Note: the PDK is modified. The flow below ran on IHP SG13G2 with a modified .lib file, in which the cells' delays, pin capacitances and power were randomly rescaled. The results are therefore not those of the original IHP SG13G2. The other PDK files (.lef, .gds, wire RC) are unchanged.

<file path="config.mk">
export PLATFORM = ihp-sg13g2
export DESIGN_NAME = pc_sequencer
export DESIGN_NICKNAME = d
export VERILOG_FILES = /design/src/rtl/pc_sequencer.sv
export SDC_FILE = /design/constraint.sdc
export NUM_CORES = 1
export LEC_CHECK = 0
export BUFFER_PORTS_ARGS = -buffer_cell sg13g2_buf_4
export CORE_UTILIZATION = 45
export CTS_CLUSTER_DIAMETER = 120
export CTS_CLUSTER_SIZE = 4
export DETAILED_ROUTE_END_ITERATION = 6
export LIB_FILES = /design/modified/sg13g2_stdcell_typ_1p20V_25C.lib
export PLACE_DENSITY_LB_ADDON = 0.05
export SETUP_SLACK_MARGIN = 0.15
export SLEW_MARGIN = 20
export SYNTH_ARGS = -nofsm -noshare
export SYNTH_HDL_FRONTEND = slang
export SYNTH_SLANG_ARGS = --single-unit
</file>
<file path="constraint.sdc">
create_clock -name clk -period 2.75 [get_ports clk]
set_clock_uncertainty 0.2 [all_clocks]
set_input_delay 0.275 -clock clk [delete_from_list [all_inputs] [get_ports clk]]
set_output_delay 0.275 -clock clk [all_outputs]
set_load 0.01 [all_outputs]
</file>
<file path="src/rtl/pc_sequencer.sv">
// pc_sequencer: program-counter sequencer with a circular return-address stack.
//
// Ports:
//   clk            rising-edge clock
//   rst            asynchronous active-high reset (pc <= RESET_VECTOR, RAS emptied)
//   halt           freezes pc, RAS, ras_count and ras_err while high
//   opcode         control-flow class from decode
//   condition_bit  branch-taken qualifier for opcodes 110/111
//   addr           immediate target / offset (OFF_WIDTH bits)
//   jreg           register jump target (PC_WIDTH bits)
//   pc             registered program counter
//   ras_count      number of valid RAS entries
//   ras_err        sticky RAS overflow/underflow flag, cleared only by rst
module pc_sequencer #(
    parameter int unsigned           PC_WIDTH     = 32,
    parameter int unsigned           OFF_WIDTH    = 16,
    parameter int unsigned           SHIFT        = 2,
    parameter int unsigned           INC          = 1,
    parameter int unsigned           RAS_DEPTH    = 4,
    parameter logic [PC_WIDTH-1:0]   RESET_VECTOR = '0
) (
    input  logic                             clk,
    input  logic                             rst,
    input  logic                             halt,
    input  logic [2:0]                       opcode,
    input  logic                             condition_bit,
    input  logic [OFF_WIDTH-1:0]             addr,
    input  logic [PC_WIDTH-1:0]              jreg,
    output logic [PC_WIDTH-1:0]              pc,
    output logic [$clog2(RAS_DEPTH+1)-1:0]   ras_count,
    output logic                             ras_err
);

    localparam int unsigned CNT_W = $clog2(RAS_DEPTH + 1);
    localparam int unsigned PTR_W = $clog2(RAS_DEPTH);
    // Bits of pc replaced by the shifted immediate in an absolute target.
    localparam logic [PC_WIDTH-1:0] LO_MASK = (PC_WIDTH'(1) << (OFF_WIDTH + SHIFT)) - PC_WIDTH'(1);

    typedef enum logic [2:0] {
        OP_SEQ  = 3'b000,
        OP_CALL = 3'b001,
        OP_RET  = 3'b010,
        OP_NOP  = 3'b011,
        OP_JABS = 3'b100,
        OP_JREG = 3'b101,
        OP_BR0  = 3'b110,
        OP_BR1  = 3'b111
    } op_e;

    op_e                  op;
    logic [PC_WIDTH-1:0]  ras [RAS_DEPTH];
    logic [PTR_W-1:0]     top;
    logic [PTR_W-1:0]     top_inc;
    logic [PTR_W-1:0]     top_dec;
    logic [PC_WIDTH-1:0]  seq;
    logic [PC_WIDTH-1:0]  abs_tgt;
    logic [PC_WIDTH-1:0]  rel_tgt;
    logic [PC_WIDTH-1:0]  off_ext;
    logic [PC_WIDTH-1:0]  pc_n;
    logic [PTR_W-1:0]     top_n;
    logic [CNT_W-1:0]     cnt_n;
    logic                 err_n;
    logic                 push;

    assign op = op_e'(opcode);

    always_comb begin
        seq     = pc + PC_WIDTH'(INC);
        off_ext = {{(PC_WIDTH - OFF_WIDTH){addr[OFF_WIDTH-1]}}, addr};
        abs_tgt = (pc & ~LO_MASK) | (PC_WIDTH'(addr) << SHIFT);
        rel_tgt = pc + (off_ext << SHIFT);
        // Pointer arithmetic wraps explicitly so non-power-of-two depths stay circular.
        top_inc = (top == PTR_W'(RAS_DEPTH - 1)) ? '0 : top + PTR_W'(1);
        top_dec = (top == '0) ? PTR_W'(RAS_DEPTH - 1) : top - PTR_W'(1);
    end

    always_comb begin
        pc_n  = seq;
        top_n = top;
        cnt_n = ras_count;
        err_n = ras_err;
        push  = 1'b0;
        case (op)
            OP_SEQ, OP_NOP: pc_n = seq;
            OP_CALL: begin
                pc_n  = abs_tgt;
                push  = 1'b1;
                top_n = top_inc;
                // When full, top+1 is the oldest entry and simply gets overwritten.
                if (ras_count == CNT_W'(RAS_DEPTH)) begin
                    err_n = 1'b1;
                end else begin
                    cnt_n = ras_count + CNT_W'(1);
                end
            end
            OP_RET: begin
                if (ras_count != '0) begin
                    pc_n  = ras[top];
                    top_n = top_dec;
                    cnt_n = ras_count - CNT_W'(1);
                end else begin
                    pc_n  = seq;
                    err_n = 1'b1;
                end
            end
            OP_JABS: pc_n = abs_tgt;
            OP_JREG: pc_n = jreg;
            OP_BR0, OP_BR1: pc_n = condition_bit ? rel_tgt : seq;
            default: pc_n = seq;
        endcase
    end

    always_ff @(posedge clk or posedge rst) begin
        if (rst) begin
            pc        <= RESET_VECTOR;
            top       <= '0;
            ras_count <= '0;
            ras_err   <= 1'b0;
        end else if (!halt) begin
            pc        <= pc_n;
            top       <= top_n;
            ras_count <= cnt_n;
            ras_err   <= err_n;
        end
    end

    // Entry storage needs no reset; validity is tracked by ras_count.
    always_ff @(posedge clk) begin
        if (!rst && !halt && push) begin
            ras[top_inc] <= seq;
        end
    end

endmodule

</file>
<file path="ihp-sg13g2_excerpts/config.mk">
# From ihp-sg13g2/config.mk (excerpt)
# A value set with ?= is a default, which the design's own settings replace.
export DONT_USE_CELLS += \
sg13g2_lgcp_1 \
sg13g2_sighold \
sg13g2_slgcp_1 \
sg13g2_dfrbp_2
export CORE_MARGIN ?= 17.5
export PLACE_DENSITY ?= 0.65
export MIN_ROUTING_LAYER    ?= Metal2
export MAX_ROUTING_LAYER    ?= Metal5
</file>
<file path="ihp-sg13g2_excerpts/tech.lef">
# From ihp-sg13g2/lef/sg13g2_tech.lef (excerpt)
LAYER Metal1
  TYPE ROUTING ;
  DIRECTION HORIZONTAL ;
  PITCH 0.42 ;
  WIDTH 0.16 ;
END Metal1
LAYER Metal2
  TYPE ROUTING ;
  DIRECTION VERTICAL ;
  PITCH 0.48 ;
  WIDTH 0.20 ;
END Metal2
LAYER Metal3
  TYPE ROUTING ;
  DIRECTION HORIZONTAL ;
  PITCH 0.42 ;
  WIDTH 0.20 ;
END Metal3
LAYER Metal4
  TYPE ROUTING ;
  DIRECTION VERTICAL ;
  PITCH 0.48 ;
  WIDTH 0.20 ;
END Metal4
LAYER Metal5
  TYPE ROUTING ;
  DIRECTION HORIZONTAL ;
  PITCH 0.42 ;
  WIDTH 0.20 ;
END Metal5
# From ihp-sg13g2/lef/sg13g2_stdcell.lef (excerpt)
SITE CoreSite
  CLASS CORE ;
  SIZE 0.48 BY 3.78 ;
END CoreSite
</file>
<file path="ihp-sg13g2_excerpts/setRC.tcl">
# From ihp-sg13g2/setRC.tcl (excerpt)
# kohm/um and pF/um, for estimates until the routed wires are extracted.
set_layer_rc -layer Metal2 -resistance 2.53519E-03 -capacitance 1.69121E-04
set_layer_rc -layer Metal3 -resistance 1.54329E-03 -capacitance 1.82832E-04
set_layer_rc -layer Metal4 -resistance 6.31424E-04 -capacitance 1.66454E-04
set_layer_rc -layer Metal5 -resistance 6.84051E-04 -capacitance 8.57431E-05
set_wire_rc -signal -resistance 2.07259E-03 -capacitance 1.73072E-04
set_wire_rc -clock -resistance 2.48603E-03 -capacitance 1.44812E-04
</file>
<file path="ihp-sg13g2_excerpts/modified/cells.lib">
/* Modified .lib (not the original IHP SG13G2 values) */
/* An excerpt, not the whole library; the values are the modified ones that the flow read. Cells:
   for some kinds of gate, the type with the most instances after synthesis (run 1). Some cells of
   the worst setup path after layout (run 1) are included. Delay tables are given for some arcs of
   that path, cut to the rows and columns near its slews and loads. Where several tables fit an
   arc's edges, the slowest sets its delay; tables that set no delay on this path are left out.
   Further tables are examples, with their first few index points only. Everything else is left out.
   */
/* /design/modified/sg13g2_stdcell_typ_1p20V_25C.lib (modified) */
library (sg13g2_stdcell_typ_1p20V_25C) {
  delay_model : table_lookup;
  capacitive_load_unit (1,pf);
  leakage_power_unit : "1pW";
  time_unit : "1ns";
  voltage_unit : "1V";
  input_threshold_pct_fall : 50;
  input_threshold_pct_rise : 50;
  nom_voltage : 1.2;
  output_threshold_pct_fall : 50;
  output_threshold_pct_rise : 50;
  slew_lower_threshold_pct_fall : 20;
  slew_lower_threshold_pct_rise : 20;
  slew_upper_threshold_pct_fall : 80;
  slew_upper_threshold_pct_rise : 80;
  power_lut_template (POWER_7x7ds1) {
    variable_1 : input_transition_time;
    variable_2 : total_output_net_capacitance;
  }
  lu_table_template (TIMING_DELAY_7x7ds1) {
    variable_1 : input_net_transition;
    variable_2 : total_output_net_capacitance;
  }
  power_lut_template (passive_POWER_7x1ds1) {
    variable_1 : input_transition_time;
  }
  cell (sg13g2_a21oi_1) {
    area : 9.072;
    cell_leakage_power : 122.49;
    pin (Y) {
      direction : "output";
      function : "!((A1*A2)+B1)";
      max_capacitance : 0.3;
    }
    pin (A1) {
      direction : "input";
      capacitance : 0.00226044;
    }
    pin (A2) {
      direction : "input";
      capacitance : 0.00228712;
    }
    pin (B1) {
      direction : "input";
      capacitance : 0.00215872;
    }
  }
  cell (sg13g2_a22oi_1) {
    area : 10.8486;
    pin (Y) {
      direction : "output";
      function : "!((A1*A2)+(B1*B2))";
      max_capacitance : 0.3;
      timing () {
        related_pin : "A1";
        timing_sense : negative_unate;
        timing_type : combinational;
        when : "(A2 * B1)";
        cell_rise (TIMING_DELAY_7x7ds1) {
          index_1 ("0.0186, 0.0966, 0.174");
          index_2 ("0.001, 0.0234");
          values ( \
            "0.0475863, 0.163284", \
            "0.0721846, 0.192593", \
            "0.0868124, 0.21699" \
          );
        }
      }
    }
    pin (A1) {
      direction : "input";
      capacitance : 0.00232771;
    }
    pin (A2) {
      direction : "input";
      capacitance : 0.00232177;
    }
    pin (B1) {
      direction : "input";
      capacitance : 0.0022784;
    }
    pin (B2) {
      direction : "input";
      capacitance : 0.00226154;
    }
  }
  cell (sg13g2_and2_1) {
    area : 9.072;
    cell_leakage_power : 118.345;
    pin (X) {
      direction : "output";
      function : "(A*B)";
      max_capacitance : 0.3;
    }
    pin (A) {
      direction : "input";
      capacitance : 0.00185607;
    }
    pin (B) {
      direction : "input";
      capacitance : 0.00185137;
    }
  }
  cell (sg13g2_and4_1) {
    area : 14.5152;
    pin (X) {
      direction : "output";
      function : "(A*B*C*D)";
      max_capacitance : 0.3;
      timing () {
        related_pin : "D";
        timing_sense : positive_unate;
        timing_type : combinational;
        cell_rise (TIMING_DELAY_7x7ds1) {
          index_1 ("0.0186, 0.0966");
          index_2 ("0.001, 0.0234, 0.039");
          values ( \
            "0.101958, 0.162436, 0.195671", \
            "0.122362, 0.183119, 0.216261" \
          );
        }
      }
    }
    pin (A) {
      direction : "input";
      capacitance : 0.00172993;
    }
    pin (B) {
      direction : "input";
      capacitance : 0.00182193;
    }
    pin (C) {
      direction : "input";
      capacitance : 0.00181857;
    }
    pin (D) {
      direction : "input";
      capacitance : 0.00182438;
    }
  }
  cell (sg13g2_buf_1) {
    area : 7.2576;
    cell_leakage_power : 97.079;
    pin (X) {
      direction : "output";
      function : "A";
      max_capacitance : 0.3;
      timing () {
        related_pin : "A";
        timing_sense : positive_unate;
        timing_type : combinational;
        cell_rise (TIMING_DELAY_7x7ds1) {
          index_1 ("0.0186, 0.0966");
          index_2 ("0.001, 0.0234");
          values ( \
            "0.0342936, 0.0795673", \
            "0.0572523, 0.102967" \
          );
        }
      }
    }
    pin (A) {
      direction : "input";
      capacitance : 0.00156174;
    }
  }
  cell (sg13g2_dfrbpq_1) {
    area : 48.9888;
    cell_leakage_power : 571.778;
    pin (Q) {
      direction : "output";
      function : "IQ";
      max_capacitance : 0.3;
      timing () {
        related_pin : "CLK";
        timing_sense : non_unate;
        timing_type : rising_edge;
        cell_fall (TIMING_DELAY_7x7ds1) {
          index_1 ("0.0186, 0.0966");
          index_2 ("0.039, 0.0648");
          values ( \
            "0.158425, 0.195558", \
            "0.183042, 0.220156" \
          );
        }
      }
    }
    pin (CLK) {
      direction : "input";
      capacitance : 0.00285277;
      internal_power () {
        rise_power (passive_POWER_7x1ds1) {
          index_1 ("0.0186, 0.0966");
          values ( \
            "0.0109363, 0.0105539" \
          );
        }
      }
    }
    pin (D) {
      direction : "input";
      capacitance : 0.00146221;
    }
    pin (RESET_B) {
      direction : "input";
      capacitance : 0.00523926;
    }
    ff (IQ,IQN) {
      clear : "RESET_B'";
      clocked_on : "CLK";
      next_state : "D";
    }
  }
  cell (sg13g2_inv_1) {
    area : 5.4432;
    cell_leakage_power : 56.7029;
    pin (Y) {
      direction : "output";
      function : "!(A)";
      max_capacitance : 0.3;
      timing () {
        related_pin : "A";
        timing_sense : negative_unate;
        timing_type : combinational;
        cell_rise (TIMING_DELAY_7x7ds1) {
          index_1 ("0.0186, 0.0966, 0.174");
          index_2 ("0.001, 0.0234");
          values ( \
            "0.0146009, 0.0602768", \
            "0.0282817, 0.0904391", \
            "0.0351161, 0.114331" \
          );
        }
      }
    }
    pin (A) {
      direction : "input";
      capacitance : 0.00255203;
    }
  }
  cell (sg13g2_mux2_1) {
    area : 18.144;
    cell_leakage_power : 241.412;
    pin (X) {
      direction : "output";
      function : "(!S*A0)+(S*A1)";
      max_capacitance : 0.3;
      timing () {
        related_pin : "A0";
        timing_sense : positive_unate;
        timing_type : combinational;
        cell_rise (TIMING_DELAY_7x7ds1) {
          index_1 ("0.0186, 0.0966, 0.174");
          index_2 ("0.001, 0.0234");
          values ( \
            "0.0575442, 0.108982", \
            "0.0834113, 0.135091", \
            "0.101014, 0.153344" \
          );
        }
      }
    }
    pin (A0) {
      direction : "input";
      capacitance : 0.00208541;
    }
    pin (A1) {
      direction : "input";
      capacitance : 0.00216346;
    }
    pin (S) {
      direction : "input";
      capacitance : 0.00378773;
    }
  }
  cell (sg13g2_nand2_1) {
    area : 7.2576;
    cell_leakage_power : 98.3072;
    pin (Y) {
      direction : "output";
      function : "!(A*B)";
      max_capacitance : 0.3;
      timing () {
        related_pin : "A";
        timing_sense : negative_unate;
        timing_type : combinational;
        cell_rise (TIMING_DELAY_7x7ds1) {
          index_1 ("0.0186, 0.0966, 0.174");
          index_2 ("0.001, 0.0234, 0.039");
          values ( \
            "0.0147667, 0.0564592, 0.0845624", \
            "0.0284086, 0.0841834, 0.113289", \
            "0.0352165, 0.10615, 0.138732" \
          );
        }
      }
      internal_power () {
        related_pin : "B";
        rise_power (POWER_7x7ds1) {
          index_1 ("0.0186, 0.0966");
          index_2 ("0.001, 0.0234");
          values ( \
            "0.00222505, 0.00239335", \
            "0.00205104, 0.00223807" \
          );
        }
      }
    }
    pin (A) {
      direction : "input";
      capacitance : 0.00199129;
    }
    pin (B) {
      direction : "input";
      capacitance : 0.0020549;
    }
  }
  cell (sg13g2_nor2_1) {
    area : 7.2576;
    cell_leakage_power : 133.507;
    pin (Y) {
      direction : "output";
      function : "!(A+B)";
      max_capacitance : 0.3;
      timing () {
        related_pin : "A";
        timing_sense : negative_unate;
        timing_type : combinational;
        cell_rise (TIMING_DELAY_7x7ds1) {
          index_1 ("0.0186, 0.0966, 0.174");
          index_2 ("0.001, 0.0234");
          values ( \
            "0.0264272, 0.108938", \
            "0.0413347, 0.128545", \
            "0.0494348, 0.145653" \
          );
        }
      }
    }
    pin (A) {
      direction : "input";
      capacitance : 0.00240214;
    }
    pin (B) {
      direction : "input";
      capacitance : 0.00230606;
    }
  }
  cell (sg13g2_o21ai_1) {
    area : 9.072;
    cell_leakage_power : 173.497;
    pin (Y) {
      direction : "output";
      function : "!((A1+A2)*B1)";
      max_capacitance : 0.3;
      timing () {
        related_pin : "A2";
        timing_sense : negative_unate;
        timing_type : combinational;
        cell_fall (TIMING_DELAY_7x7ds1) {
          index_1 ("0.0186, 0.0966, 0.174");
          index_2 ("0.001, 0.0234, 0.039");
          values ( \
            "0.0393224, 0.133673, 0.19786", \
            "0.0625656, 0.168741, 0.233757", \
            "0.0752713, 0.197652, 0.26575" \
          );
        }
      }
      internal_power () {
        related_pin : "B1";
        rise_power (POWER_7x7ds1) {
          index_1 ("0.0186, 0.0966");
          index_2 ("0.001, 0.0234");
          values ( \
            "0.00226124, 0.00294696", \
            "0.00205646, 0.00263182" \
          );
        }
      }
    }
    pin (A1) {
      direction : "input";
      capacitance : 0.00276467;
    }
    pin (A2) {
      direction : "input";
      capacitance : 0.00273929;
    }
    pin (B1) {
      direction : "input";
      capacitance : 0.0026319;
    }
  }
  cell (sg13g2_or2_1) {
    area : 9.072;
    cell_leakage_power : 172.343;
    pin (X) {
      direction : "output";
      function : "(A+B)";
      max_capacitance : 0.3;
      timing () {
        related_pin : "A";
        timing_sense : positive_unate;
        timing_type : combinational;
        cell_fall (TIMING_DELAY_7x7ds1) {
          index_1 ("0.0186, 0.0966");
          index_2 ("0.001, 0.0234");
          values ( \
            "0.0871646, 0.147933", \
            "0.114763, 0.176305" \
          );
        }
      }
    }
    pin (A) {
      direction : "input";
      capacitance : 0.00237;
    }
    pin (B) {
      direction : "input";
      capacitance : 0.00220524;
    }
  }
  cell (sg13g2_tiehi) {
    area : 7.2576;
    cell_leakage_power : 93.4864;
    pin (L_HI) {
      direction : "output";
      function : "1";
    }
  }
  cell (sg13g2_xnor2_1) {
    area : 14.5152;
    cell_leakage_power : 327.209;
    pin (Y) {
      direction : "output";
      function : "!(A^B)";
      max_capacitance : 0.3;
      timing () {
        related_pin : "A";
        timing_sense : non_unate;
        timing_type : combinational;
        cell_rise (TIMING_DELAY_7x7ds1) {
          index_1 ("0.0186, 0.0966, 0.174");
          index_2 ("0.001, 0.0234, 0.039");
          values ( \
            "0.0364454, 0.124898, 0.185152", \
            "0.0548983, 0.146451, 0.206949", \
            "0.0663616, 0.165066, 0.226087" \
          );
        }
      }
    }
    pin (A) {
      direction : "input";
      capacitance : 0.00387904;
    }
    pin (B) {
      direction : "input";
      capacitance : 0.00351093;
    }
  }
}
</file>
(results with the modified .lib)
# After elaboration in Yosys (flattened, before gate mapping)
# Memories as Yosys holds them, arrays and structs flattened.
# Index checks and enable logic that the tools add are counted.
[classes] bitwise=2 n_addsub=6 n_reduce_logical=14 eq_ne=13 mux=16
[op_table] cell="32-bit one-hot mux with 5 select lines" count=1
[op_table] cell="32-bit two-way mux" count=2
[op_table] cell="32-bit by 1-bit adder with 32-bit output (second input constant)" count=1
[op_table] cell="32-bit adder" count=1
[op_table] cell="32-bit by 18-bit bitwise OR with 32-bit output" count=1
[op_table] cell="3-bit equality test (second input constant)" count=5
[op_table] cell="2-bit inequality test (second input constant)" count=4
[op_table] cell="4-bit AND reduction" count=2
[op_table] cell="3-bit by 2-bit equality test with 1-bit output (second input constant)" count=2
[op_table] cell="2-bit two-way mux" count=3
[op_table] cell="3-bit two-way mux" count=2
[op_table] cell="3-bit one-hot mux with 2 select lines" count=1
[op_table] cell="2-bit OR reduction" count=3
[op_table] cell="1-bit two-way mux" count=5
[op_table] cell="2-bit one-hot mux with 2 select lines" count=1
[op_table] cell="3-bit by 1-bit adder with 3-bit output (second input constant)" count=1
[op_table] cell="3-bit by 1-bit equality test with 1-bit output (second input constant)" count=1
[op_table] cell="3-bit logical NOT" count=1
[op_table] cell="3-bit AND reduction" count=1
[op_table] cell="3-bit nonzero test" count=1
[op_table] cell="3-bit by 1-bit subtractor with 3-bit output (second input constant)" count=1
[op_table] cell="2-bit by 1-bit adder with 2-bit output (second input constant)" count=1
[op_table] cell="2-bit equality test (second input constant)" count=1
[op_table] cell="1-bit logical AND" count=2
[op_table] cell="6 further kinds" count=7
[totals] elab_cells=56 mem_count=1 ff_bits=38 in_bits=55 ram_bits=128
[mem_list] memory="ras" depth=4 word_bits=32 read_ports=1 rd_ports_with_merged_regs=0 wr=1 line_no="51" source="logic [PC_WIDTH-1:0] ras [RAS_DEPTH];"

# Longest topological paths before layout
# Gate-level depths: netlist (run 1).
[depth] word_depth=5 ltp_mapped=14

# Least setup slack after synthesis (run 1)
# Ideal clock, no wire load.
[synth_timing] path_kind="in2reg" start="input port addr[3]" end="register pc[27]" setup_slack_ns=1.056 setup_ns=0.076 path_buffers=3 arrival_ns=1.418 cell_stages=13 cell_sequence="buf_16 a22oi_1 o21ai_1 or2_1 a22oi_1 buf_4 o21ai_1 and4_1 or4_2 o21ai_1 buf_4 or3_1 and4_1"
[synth_between] elab_chain_len=3
[synth_lines] element="start: declaration" line_no="27" source="input logic [OFF_WIDTH-1:0] addr,"
[synth_lines] element="32-bit adder" line_no="71" source="rel_tgt = pc + (off_ext << SHIFT);"
[synth_lines] element="32-bit two-way mux" line_no="108" source="OP_BR0, OP_BR1: pc_n = condition_bit ? rel_tgt : seq;"
[synth_lines] element="32-bit one-hot mux with 5 select lines" line_no="83" source="case (op)"
[synth_lines] element="end signal: assignment" line_no="120" source="pc <= pc_n;"
[synth_lines] element="end: declaration" line_no="29" source="output logic [PC_WIDTH-1:0] pc,"
# Every way passes these cells.
# A chain may end at the register's enable or synchronous reset.

# Worst setup path after layout (run 1)
[layout_timing] start="register pc[5]" end="register pc[27]"
[layout_between] elab_chain_len=3 elab_cells_between_ends=5 cone_classes="add/sub: 2; mux: 3"
[layout_lines] element="32-bit by 1-bit adder with 32-bit output / 32-bit adder (equally long branches)" line_no="68, 71"
[layout_lines] element="32-bit two-way mux (on tied branches)" line_no="97, 108"
[layout_lines] element="32-bit one-hot mux with 5 select lines (*)" line_no="83"
# Every way passes the cells marked *; elsewhere a longest branch is shown, timed or not.

# Cells and area after synthesis (run 1), for the excerpt's cell types
[synth_cell_usage] cell_type="dfrbpq_1" count=166 area_um2=8132.1
[synth_cell_usage] cell_type="nand2_1" count=125 area_um2=907.2
[synth_cell_usage] cell_type="buf_1" count=106 area_um2=769.3
[synth_cell_usage] cell_type="o21ai_1" count=103 area_um2=934.4
[synth_cell_usage] cell_type="nor2_1" count=85 area_um2=616.9
[synth_cell_usage] cell_type="a21oi_1" count=74 area_um2=671.3
[synth_cell_usage] cell_type="inv_1" count=57 area_um2=310.3
[synth_cell_usage] cell_type="xnor2_1" count=51 area_um2=740.3
[synth_cell_usage] cell_type="a22oi_1" count=40 area_um2=433.9
[synth_cell_usage] cell_type="mux2_1" count=36 area_um2=653.2
[synth_cell_usage] cell_type="and2_1" count=17 area_um2=154.2
[synth_cell_usage] cell_type="and4_1" count=15 area_um2=217.7
[synth_cell_usage] cell_type="or2_1" count=11 area_um2=99.8
[synth_cell_usage] cell_type="tiehi" count=1 area_um2=7.3
[synth_cell_usage] cell_type="other types (19)" count=248 area_um2=3797.5
[synth_cell_usage] cell_type="total" count=1135 area_um2=18445.5

# Slew, load and delay along the final worst setup path (run 1)
# Extracted parasitics: loads include the wires, and delays are computed at the effective capacitance, not at the whole load.
[layout_launch] path_kind="reg2reg" launch_clock_arrival_ns=0.2035
[layout_path_arcs] cell_type="dfrbpq_1" arc="CLK to Q" edge_in_out="rise to fall" input_wire_delay_ns=0.0000 input_slew_ns=0.0176 load_pF=0.0436 cell_delay_ns=0.1639
[layout_path_arcs] cell_type="a22oi_1" arc="A1 to Y" edge_in_out="fall to rise" input_wire_delay_ns=0.0013 input_slew_ns=0.0901 load_pF=0.0045 cell_delay_ns=0.0889
[layout_path_arcs] cell_type="o21ai_1" arc="A2 to Y" edge_in_out="rise to fall" input_wire_delay_ns=0.0000 input_slew_ns=0.0675 load_pF=0.0072 cell_delay_ns=0.0818
[layout_path_arcs] cell_type="or2_1" arc="A to X" edge_in_out="fall to fall" input_wire_delay_ns=0.0001 input_slew_ns=0.0616 load_pF=0.0067 cell_delay_ns=0.1180
[layout_path_arcs] cell_type="a22oi_1" arc="A1 to Y" edge_in_out="fall to rise" input_wire_delay_ns=0.0001 input_slew_ns=0.0354 load_pF=0.0172 cell_delay_ns=0.1372
[layout_path_arcs] cell_type="o21ai_1" arc="A2 to Y" edge_in_out="rise to fall" input_wire_delay_ns=0.0002 input_slew_ns=0.1561 load_pF=0.0138 cell_delay_ns=0.1398
[layout_path_arcs] cell_type="and4_1" arc="C to X" edge_in_out="fall to fall" input_wire_delay_ns=0.0001 input_slew_ns=0.1027 load_pF=0.0070 cell_delay_ns=0.0948
[layout_path_arcs] cell_type="or4_2" arc="B to X" edge_in_out="fall to fall" input_wire_delay_ns=0.0000 input_slew_ns=0.0257 load_pF=0.0376 cell_delay_ns=0.2937
[layout_path_arcs] cell_type="o21ai_1" arc="A1 to Y" edge_in_out="fall to rise" input_wire_delay_ns=0.0014 input_slew_ns=0.1077 load_pF=0.0312 cell_delay_ns=0.3140
[layout_path_arcs] cell_type="or3_1" arc="B to X" edge_in_out="rise to rise" input_wire_delay_ns=0.0003 input_slew_ns=0.3412 load_pF=0.0025 cell_delay_ns=0.1603
[layout_path_arcs] cell_type="and4_1" arc="D to X" edge_in_out="rise to rise" input_wire_delay_ns=0.0000 input_slew_ns=0.0308 load_pF=0.0019 cell_delay_ns=0.1076
[layout_path_end] arrival_ns=1.9069 required_time_ns=2.6948 setup_slack_ns=0.7878

(results with the modified .lib)
==> results of run 1 <==
## metal layers
metal	share of wire, %	up-vias	global-route usage [%]
Metal1	-	4703	-
Metal2	47	4141	21.37
Metal3	50	156	17.89
Metal4	2.2	2	0.03091
Metal5	0.10	-	0
## power by group
part	switching [mW]	internal (mW)
Clock	0.740	1.71
Sequential	0.358	4.57
Combinational	1.31	2.10
Total	2.41	8.38
## flip-flops by register name, summed over array words and instances (netlist names)
signal     cells
pc            32
top            2
ras_err        1
ras          128
ras_count      3
## worst min-delay path, cell delays in order, from the launching register on
cell and delay [ns]:
dfrbpq_1 0.11, nand2_1 0.02, o21ai_1 0.04
## stage by stage
stage	power, mW	hold WS, ns	utilization, %	setup slack [ns]
3_3_place_gp	7.762	-0.02052	50.29	0.6987
3_5_place_dp	7.802	-0.01852	50.29	0.6578
6_report	10.79	-0.006096	57.53	0.7878
5_1_grt	11.29	0.006120	57.53	0.6815
2_1_floorplan	6.921	-0.02712	-	1.056
4_1_cts	10.82	0.00007758	57.53	0.8019
## how the worst max path moves through the flow
stage                  from     end  slack [ns]  cells past startpoint
global route          pc[5]  pc[27]        0.68                     10
floorplan           addr[3]  pc[27]        1.06                     13
global placement    addr[3]  pc[27]        0.70                     11
CTS                   pc[5]  pc[27]        0.80                     10
finish                pc[5]  pc[27]        0.79                     10
detailed placement  addr[3]  pc[27]        0.66                     11
## cell type report
class                      instances  area (um^2)  area share, %
clock buffer                      55         1591          6.832
sequential                       166         8132          34.92
tie                              128        929.0          3.989
multi-input combinational        785         8941          38.39
inverter                          57        310.3          1.332
timing repair buffer             274         3386          14.54
## cell usage in the layout, fill, tap and decap left out
master         count
nand4_1           22
and2_1            17
nand3b_1           1
xnor2_1           51
xor2_1             7
buf_1            102
nand2_1          125
or2_1             11
buf_4             96
a22oi_1           40
nor4_2             3
nor2b_1            4
or3_1              2
dfrbpq_1         166
a221oi_1          42
buf_8             33
and3_1             6
nor2_1            85
tiehi            128
mux2_1            36
a21oi_1           74
mux4_1            32
or4_2              1
nor3_1            30
buf_16            16
and4_1            15
a21o_1            30
nand3_1           31
inv_1             57
dlygate4sd3_1     82
nand2b_1           6
o21ai_1          103
nor4_1            11
## cell families after synthesis
family                    after synthesis
muxes                                  68
AOI/OAI and AO/OA                     289
buffers and inverters                 183
and+or+nand+nor                       370
DFF                                   166
xor gates and xnor gates               58
other                                   1
==> flow_summary.ini, run 1 <==
[run_status]
status = finished, violations left
violations = hold timing, fanout limit

[clock_network]
cts.sinks = 166
cts_tree = done
clk-insertion-delay-late_ns = 0.22
postCtsSetupBuffers = 0
cts-root-buf = buf_8
clk_path_buf_depth = 3
hold_buffers = 82
cts_buffers = 49
clk_pin_slew_ns = 0.02
htree_num_levels = 5
post_cts_resized = 0

[floorplanning]
start_util_pct = 45.57
io_pins = 91
fp.dieArea_um2 = 56390
die_h_um = 237.5
tap-cell-count = 0
die_w_um = 237.5
std_cell_rows = 53
core-area_um2 = 40480

[critical_path]
crit_required_ns = 2.69
path_cells = a22oi_1 -> o21ai_1 -> or2_1 -> a22oi_1 -> o21ai_1 -> and4_1 -> or4_2 -> o21ai_1 -> or3_1 -> and4_1
r2r.worst_path.cells = 10
r2r-start = pc[5]
critical_path.slowest_cell = o21ai_1
crit_arrival_ns = 1.91
critPathLaunchType = flip-flop
regToRegSetupSlack_ns = 0.79
cp_top_family = simple AND/OR/NAND/NOR gates
crit_type = reg -> reg
r2r_end = pc[27]
path_max_fanout = 8
max_stage_delay_ns = 0.31
crit_buf_inv = 0
cpMostUsedCell = o21ai_1
endpoint_kind = flip-flop

[synthesis]
yosys.area_share.simple_pct = 17.32
synthMuxAreaShare_pct = 10.15
synth_compound_area_share_pct = 16.43
ys.flop_type = dfrbpq_1
yosysSeqAreaShare_pct = 44.09
yosys-top-cells-area = dfrbpq_1, mux4_1, o21ai_1, nand2_1, buf_1
netlist_instances = 1135
synth_seq_cells = 166
synth_comb_area_leader = simple AND/OR/NAND/NOR gates
yosysTopAreaCell = dfrbpq_1
synth_area_um2 = 18450
avgSynthCellArea_um2 = 16.25
synth.distinct_cells = 33
yosysTopAreaCellShare_pct = 44.09
yosys.cell_count.top_type = dfrbpq_1
synth-xor-area-share_pct = 4.564
yosysWarnings = 1
synth_common_cells = dfrbpq_1, nand2_1, buf_1, o21ai_1, nor2_1

[pwr]
power_leakage_nw = 1802
peakVddDrop_mv = 18.24
p_per_area_nw_per_um2 = 463.1

[final_layout]
num-fill-cells = 2197
layout-drive-gt1-share_pct = 10.17
instances_no_fill = 1465
syn2layout_area_growth_pct = 26.25
final_area_um2 = 23290
n_antenna_cell = 0
nets = 1516

[route]
via_per_inst = 6.145
drcViolationCount = 0
wl_metal3_mm = 21.18
drt-initial-drc-count = 530
wl_per_cell_um = 28.69
drtPass1Iterations = 5
wl_metal2_mm = 19.89
routed_wl_mm = 42.04
ant_nets = 0
vias = 9002
wl_metal4_um = 924

[timing]
finalHoldViolations = 3
rsz0062_at_grt = no
slew_viol_final = 0
period_share_pct = 71.35
fmax_mhz = 509.6
worst_pin_slew_ns = 0.4211
drv_fanout = 1
final.setup.tns_ns = 0
whs_ns = -0.006096
period_needed_ns = 1.962
setup_violations = 0
relSlewSlack_pct = 83.21

[placement]
port_buffers = 90
routabilityCongestion = 0.4720
place_area_um2 = 20360
dpl.hpwl_mm = 32.36
dpl.cell_count = 1328

[grt]
gr-total-overflow = 0
grt_usage_pct = 9.763
grt_max_degree = 17
grt_pass1_wl_mm = 63.51
antenna_found_initial = 0
grt_pass1_vias = 9250

[hold_path]
hold_depth = 2
hp-class = reg -> reg
hold_end = ras[0][23]
hold_start = ras[0][23]

[job]
cap_violations = 0
No activity file was read; power rests on OpenSTA's default activity.
==> run 2, diff against run 1 <==
ABC_AREA = 1   (was default)
clock period = 1.75 ns   (was 2.75 ns; I/O delays follow)
(results with the modified .lib)
==> run 2 against run 1 <==
Against the previous run:
- the flow finishes with violations (fanout limit)
- hold slack improved by 0.0062 ns
- global-route usage increased by 0.69 points
- worst setup slack got worse by 0.69 ns
- final cell count increased by 16%
- via count increased by 7.7%
- sequential power increased by 52%
- synthesized cell count increased by 4.1%
- die area decreased by 5.3%
- flip-flop and latch count unchanged
- largest cell class unchanged
- largest power group unchanged
- highest routed layer is now Metal4
==> flow_summary.ini, run 2 <==
[final_layout]
n_antenna_cell = 0
instances_no_fill = 1693
nets = 1744
reg_top3 = ras (128), pc (32), ras_count (3)
largest_reg_flops = 128
final_area_um2 = 24560
final_cell_mix = dfrbpq_1, nor2_1, buf_1
layout-drive-gt1-share_pct = 16.60
num-fill-cells = 1929
layout_commonest_cell = dfrbpq_1
top_register = ras
syn2layout_area_growth_pct = 41.99

[clock_network]
clk-insertion-delay-late_ns = 0.21
clk_path_buf_depth = 3
cts-root-buf = buf_8
cts_tree = done
htree_num_levels = 5
clk_pin_slew_ns = 0.02
cts_buffers = 49
cts.sinks = 166

[floorplanning]
die_h_um = 231.1
core-area_um2 = 37660
fp.dieArea_um2 = 53390
die_w_um = 231.1
std_cell_rows = 51
start_util_pct = 45.93
io_pins = 91
tap-cell-count = 0

[job]
cap_violations = 0

[critical_path]
path_depth = 25
crit_arrival_ns = 1.58
critical_path.slowest_cell = dfrbpq_2
max_stage_delay_ns = 0.11
endpoint_kind = flip-flop
critPathLaunchType = flip-flop
crit_required_ns = 1.68
cp_top_family = buffers and inverters
r2r.worst_path.cells = 25
crit_type = reg -> reg
path_max_fanout = 2
crit_buf_inv = 14
cpMostUsedCell = buf_1

[timing]
slew_viol_final = 0
period_share_pct = 94.42
setup_violations = 0
finalHoldViolations = 0
rsz0062_at_grt = yes
fmax_mhz = 605.2
period_needed_ns = 1.652
final.setup.tns_ns = 0
drv_fanout = 1
relSlewSlack_pct = 88.20
worst_pin_slew_ns = 0.2959

[synthesis]
yosys.area_share.simple_pct = 23.22
yosysSeqAreaShare_pct = 47.02
netlist_instances = 1182
synth.distinct_cells = 30
synth-xor-area-share_pct = 3.944
synth_compound_area_share_pct = 14.64
yosysTopAreaCellShare_pct = 47.02
synth_seq_cells = 166
ys.flop_type = dfrbpq_1
avgSynthCellArea_um2 = 14.63
synth_area_um2 = 17300
synthMuxAreaShare_pct = 4.616
yosysTopAreaCell = dfrbpq_1
yosys-top-cells-area = dfrbpq_1, a21oi_1, nor2_1, nand2_1, a22oi_1
yosys.cell_count.top_type = nor2_1
yosysWarnings = 1
synth_common_cells = nor2_1, dfrbpq_1, nand2_1, a21oi_1, inv_1
synth_comb_area_leader = simple AND/OR/NAND/NOR gates

[grt]
antenna_found_initial = 0
grt_pass1_vias = 9629
grt_max_degree = 17
grt_pass1_wl_mm = 65.69
grt_usage_pct = 10.45
gr-total-overflow = 0

[run_status]
status = finished, violations left
violations = fanout limit

[route]
via_per_inst = 5.728
drt-initial-drc-count = 525
drcViolationCount = 0
wl_per_cell_um = 25.53
drtPass1Iterations = 4
vias = 9697
ant_nets = 0
routed_wl_mm = 43.22

[pwr]
peakVddDrop_mv = 13.91
p_per_area_nw_per_um2 = 631.1
power_leakage_nw = 1411

[hold_path]
hp-class = reg -> reg
hold_depth = 2

[placement]
dpl.cell_count = 1415
place_area_um2 = 19640
port_buffers = 90
routabilityCongestion = 0.4874
dpl.hpwl_mm = 31.21
## run 2: cell types whose count changed after synthesis, sizes merged, moves of 22 or more
cell / delta
o21ai: -91
nor2: +86
a21oi: +73
buf: -47
inv: +42
nand2: +39
a22oi: +36
mux4: -32
a221oi: -29
a21o: -24
nand3: +22
## run 2: path summary, 6_finish.rpt
| kind | from | endpoint | slack [ns] |
|---|---|---|---|
| min in group asynchronous | rst | ras_count[1] | 0.30 |
| max | pc[1] | pc[15] | 0.1 |
| max in group asynchronous | rst | pc[16] | 0.70 |
| min reg2reg | ras[3][7] | ras[3][7] | 0.0001 |
| max reg2reg | pc[1] | pc[15] | 0.1 |
| min | ras[3][7] | ras[3][7] | 0.0001 |
## run 2: final cells by class
cell class / instances / area (um^2) / area share, %
flip-flops and latches: 166 / 8136 / 33.12
clock buffers: 55 / 1591 / 6.479
tie cells: 128 / 929.0 / 3.782
multi-input cells: 837 / 8457 / 34.43
repair buffers: 408 / 4908 / 19.98
inverters: 99 / 540.7 / 2.201
## run 2: logic make-up (layout without fill, tap and decap cells)
group | Yosys count | in the layout
buffers and inverters | 178 | 562
AND/OR/NAND/NOR | 492 | 492
flip-flops | 166 | 166
other | 1 | 128
XOR/XNOR | 47 | 47
AO/OA/AOI/OAI | 254 | 254
multiplexers | 44 | 44
## run 2: timing repair
item                                    CTS  global route
resized for setup                        14            99
endpoints found under the hold margin   112             1
hold buffers                            130             1
pin swaps                                13            35
endpoints found under the setup margin   24            88
setup buffers                            63            29
## run 2: per-layer routing
layer | global-route usage [%] | routed length [um] | vias up | part of all wire [%]
Metal3 | 16.57 | 18550 | 279 | 43
Metal4 | 0.2514 | 1720 | 0 | 4.0
Metal5 | 0 | 0 | - | 0
Metal1 | - | - | 4999 | -
Metal2 | 26.00 | 22950 | 4419 | 53
## run 2: report_power, final
part           internal (mW)  switching, mW
clock                   2.68           1.16
combinational           2.38           1.80
sequential              7.01          0.476
## run 2: tightest hold or removal path, delay by kind of cell, from the launching register on
| kind | cells | cell delay [ns] |
|---|---|---|
| DFF | 1 | 0.11 |
| and+or+nand+nor | 1 | 0.03 |
| AOI/OAI and AO/OA | 1 | 0.03 |
## run 2: stage by stage
step / worst slack (ns) / total power, mW / util, % / hold slack, ns
2_1_floorplan: 0.2487 / 9.360 / - / -0.02474
5_1_grt: -0.02189 / 16.20 / 65.22 / 0.005942
3_3_place_gp: 0.05515 / 10.41 / 52.14 / -0.02795
4_1_cts: 0.1265 / 15.26 / 63.42 / 0.0004108
6_report: 0.09773 / 15.50 / 65.22 / 0.0001456
3_5_place_dp: 0.004733 / 10.46 / 52.14 / -0.02630
==> run 3, diff against run 2 <==
CORE_MARGIN = 25   (was default)
CORE_UTILIZATION = 54   (was 45)
(results with the modified .lib)
==> run 3 against run 2 <==
Against the previous run:
- the flow finishes with violations (hold timing, fanout limit)
- count of clock-buffer cells in the layout unchanged
- die area decreased by 1.8%
- register-to-register slack got worse by 0.03 ns
- sequential power about the same
- clock power about the same
- final cell count increased by 0.35%
- worst setup slack got worse by 0.031 ns
==> flow_summary.ini, run 3 (same netlist as run 2, synthesis figures left out) <==
[route]
drtPass1Iterations = 5
vias = 10068
ant_nets = 0
wl_per_cell_um = 25.96
drcViolationCount = 0
via_per_inst = 5.926
routed_wl_mm = 44.11
drt-initial-drc-count = 746

[grt]
grt_max_degree = 17
gr-total-overflow = 0
grt_pass1_wl_mm = 66.41
antenna_found_initial = 0
grt_usage_pct = 10.99
grt_pass1_vias = 9885

[final_layout]
n_antenna_cell = 0
instances_no_fill = 1699
layout-drive-gt1-share_pct = 15.24
reg_top3 = ras (128), pc (32), ras_count (3)
largest_reg_flops = 128
nets = 1750
syn2layout_area_growth_pct = 41.35
num-fill-cells = 1290
final_cell_mix = dfrbpq_1, nor2_1, buf_1
register_area_um2 = 8139
top_register = ras
multi_input_area_um2 = 8348
layout_commonest_cell = dfrbpq_1

[placement]
dpl.hpwl_mm = 30.67
port_buffers = 90
routabilityCongestion = 0.5057
dpl.cell_count = 1416

[pwr]
switching_power_mw = 3.464
switching_share_pct = 22.33
p_int_mw = 12.05
combPwrFrac_pct = 26.8
p_per_area_nw_per_um2 = 634.5
seqPwrFrac_pct = 48.3
p_clk_share_pct = 24.9
peakVddDrop_mv = 10.29
power_leakage_nw = 779.1

[critical_path]
r2r.worst_path.cells = 20
crit_arrival_ns = 1.63
max_stage_delay_ns = 0.11
critical_path.slowest_cell = dfrbpq_2
crit_buf_inv = 2
path_depth = 20
crit_required_ns = 1.69
crit_type = reg -> reg
cpMostUsedCell = nor3_2
endpoint_kind = flip-flop
path_cells = nand3_1 -> nor2_2 -> nand4_1 -> nor2_2 -> nand2_2 -> nor4_2 -> nand4_1 -> nor3_2 -> nand3_1 -> nor3_2 -> nand3_1 -> nor3_2 -> nand2_2 -> nor3_2 -> buf_1 -> xnor2_1 -> buf_2 -> nor2_2 -> nor3_2 -> a21oi_2
critPathLaunchType = flip-flop
path_max_fanout = 5
cp_top_family = simple AND/OR/NAND/NOR gates

[timing]
rsz0062_at_grt = yes
fmax_mhz = 594.1
period_share_pct = 96.19
worst_pin_slew_ns = 0.3135
period_needed_ns = 1.683
finalHoldViolations = 1
setup_violations = 0
whs_ns = -0.002251
relSlewSlack_pct = 87.50
drv_fanout = 1
slew_viol_final = 0

[clock_network]
cts.sinks = 166
cts_buffers = 49
htree_num_levels = 5
cts_tree = done
clk_path_buf_depth = 3
clk-insertion-delay-late_ns = 0.22
cts-root-buf = buf_8
clk_pin_slew_ns = 0.02

[job]
cap_violations = 0

[run_status]
violations = hold timing, fanout limit
status = finished, violations left

[floorplanning]
core-area_um2 = 30960
io_pins = 91
die_h_um = 229.0
std_cell_rows = 46
die_w_um = 229.0
start_util_pct = 55.87
fp.dieArea_um2 = 52430
tap-cell-count = 0

[hold_path]
hold_depth = 2
hp-class = reg -> reg
[run 3: changes by cell type in the layout (fill, tap and decap cells not counted), moves of 3 or more]
cell     change
a21oi_1     +10
a21oi_2     -10
buf_1        +8
nand2_1      +8
nand2_2      -8
nor2b_1      +3
nor2b_2      -3
[run 3: layer usage]
| metal | routed length (um) | GRT usage (%) |
|---|---|---|
| Metal4 | 2632 | 0.5228 |
| Metal3 | 18140 | 16.60 |
| Metal2 | 23280 | 28.13 |
| Metal5 | 55 | 0 |
[run 3: through the flow]
step | util (%) | TNS, ns | worst slack [ns] | power, mW | instance area [um^2]
finish | 78.96 | 0 | 0.06666 | 15.51 | 24450
CTS | 76.94 | 0 | 0.1454 | 15.22 | 23820
global placement | 63.47 | 0 | 0.07782 | 10.35 | 19650
floorplan | - | 0 | 0.2487 | 9.360 | 18220
detailed placement | 63.47 | 0 | 0.02587 | 10.44 | 19650
global route | 78.96 | -1.011 | -0.07007 | 16.19 | 24450
[run 3: power groups by stage]
| stage | registers (mW) | logic [mW] | clock network (mW) |
|---|---|---|---|
| 3_5_place_dp | 7.53 | 2.92 | 0 |
| 2_1_floorplan | 7.34 | 2.02 | 0 |
| 5_1_grt | 7.59 | 4.55 | 4.04 |
| 4_1_cts | 7.45 | 3.90 | 3.86 |
| 3_3_place_gp | 7.50 | 2.85 | 0 |
| 6_report | 7.49 | 4.16 | 3.86 |
[run 3: path summary, 6_finish.rpt]
check	start	endpoint	slack (ns)
min in group asynchronous	rst	ras_count[2]	0.28
max	pc[2]	pc[28]	0.07
max in group asynchronous	rst	pc[11]	0.71
max reg2reg	pc[2]	pc[28]	0.07
min reg2reg	ras[2][14]	ras[2][14]	-0.002
min	ras[2][14]	ras[2][14]	-0.002
[run 3: tightest hold or removal path, stage by stage, from the launching register on]
cell and delay [ns]:
dfrbpq_1 0.11, nor2_1 0.04, a21oi_1 0.03
[run 3: area by class of cell]
class,count,area share [%]
multi-input combinational,837,34.14
timing repair buffer,414,20.06
clock buffer,55,6.508
inverter,99,2.204
sequential,166,33.29
tie,128,3.799
[run 3: timing repair]
item | in CTS | in global routing
setup endpoints to repair | 25 | 78
endpoints found under the hold margin | 117 | 0
resized for setup | 5 | 80
pin swaps | 12 | 20
gates cloned | 0 | 0
setup buffers | 62 | 37
hold buffers | 129 | 0
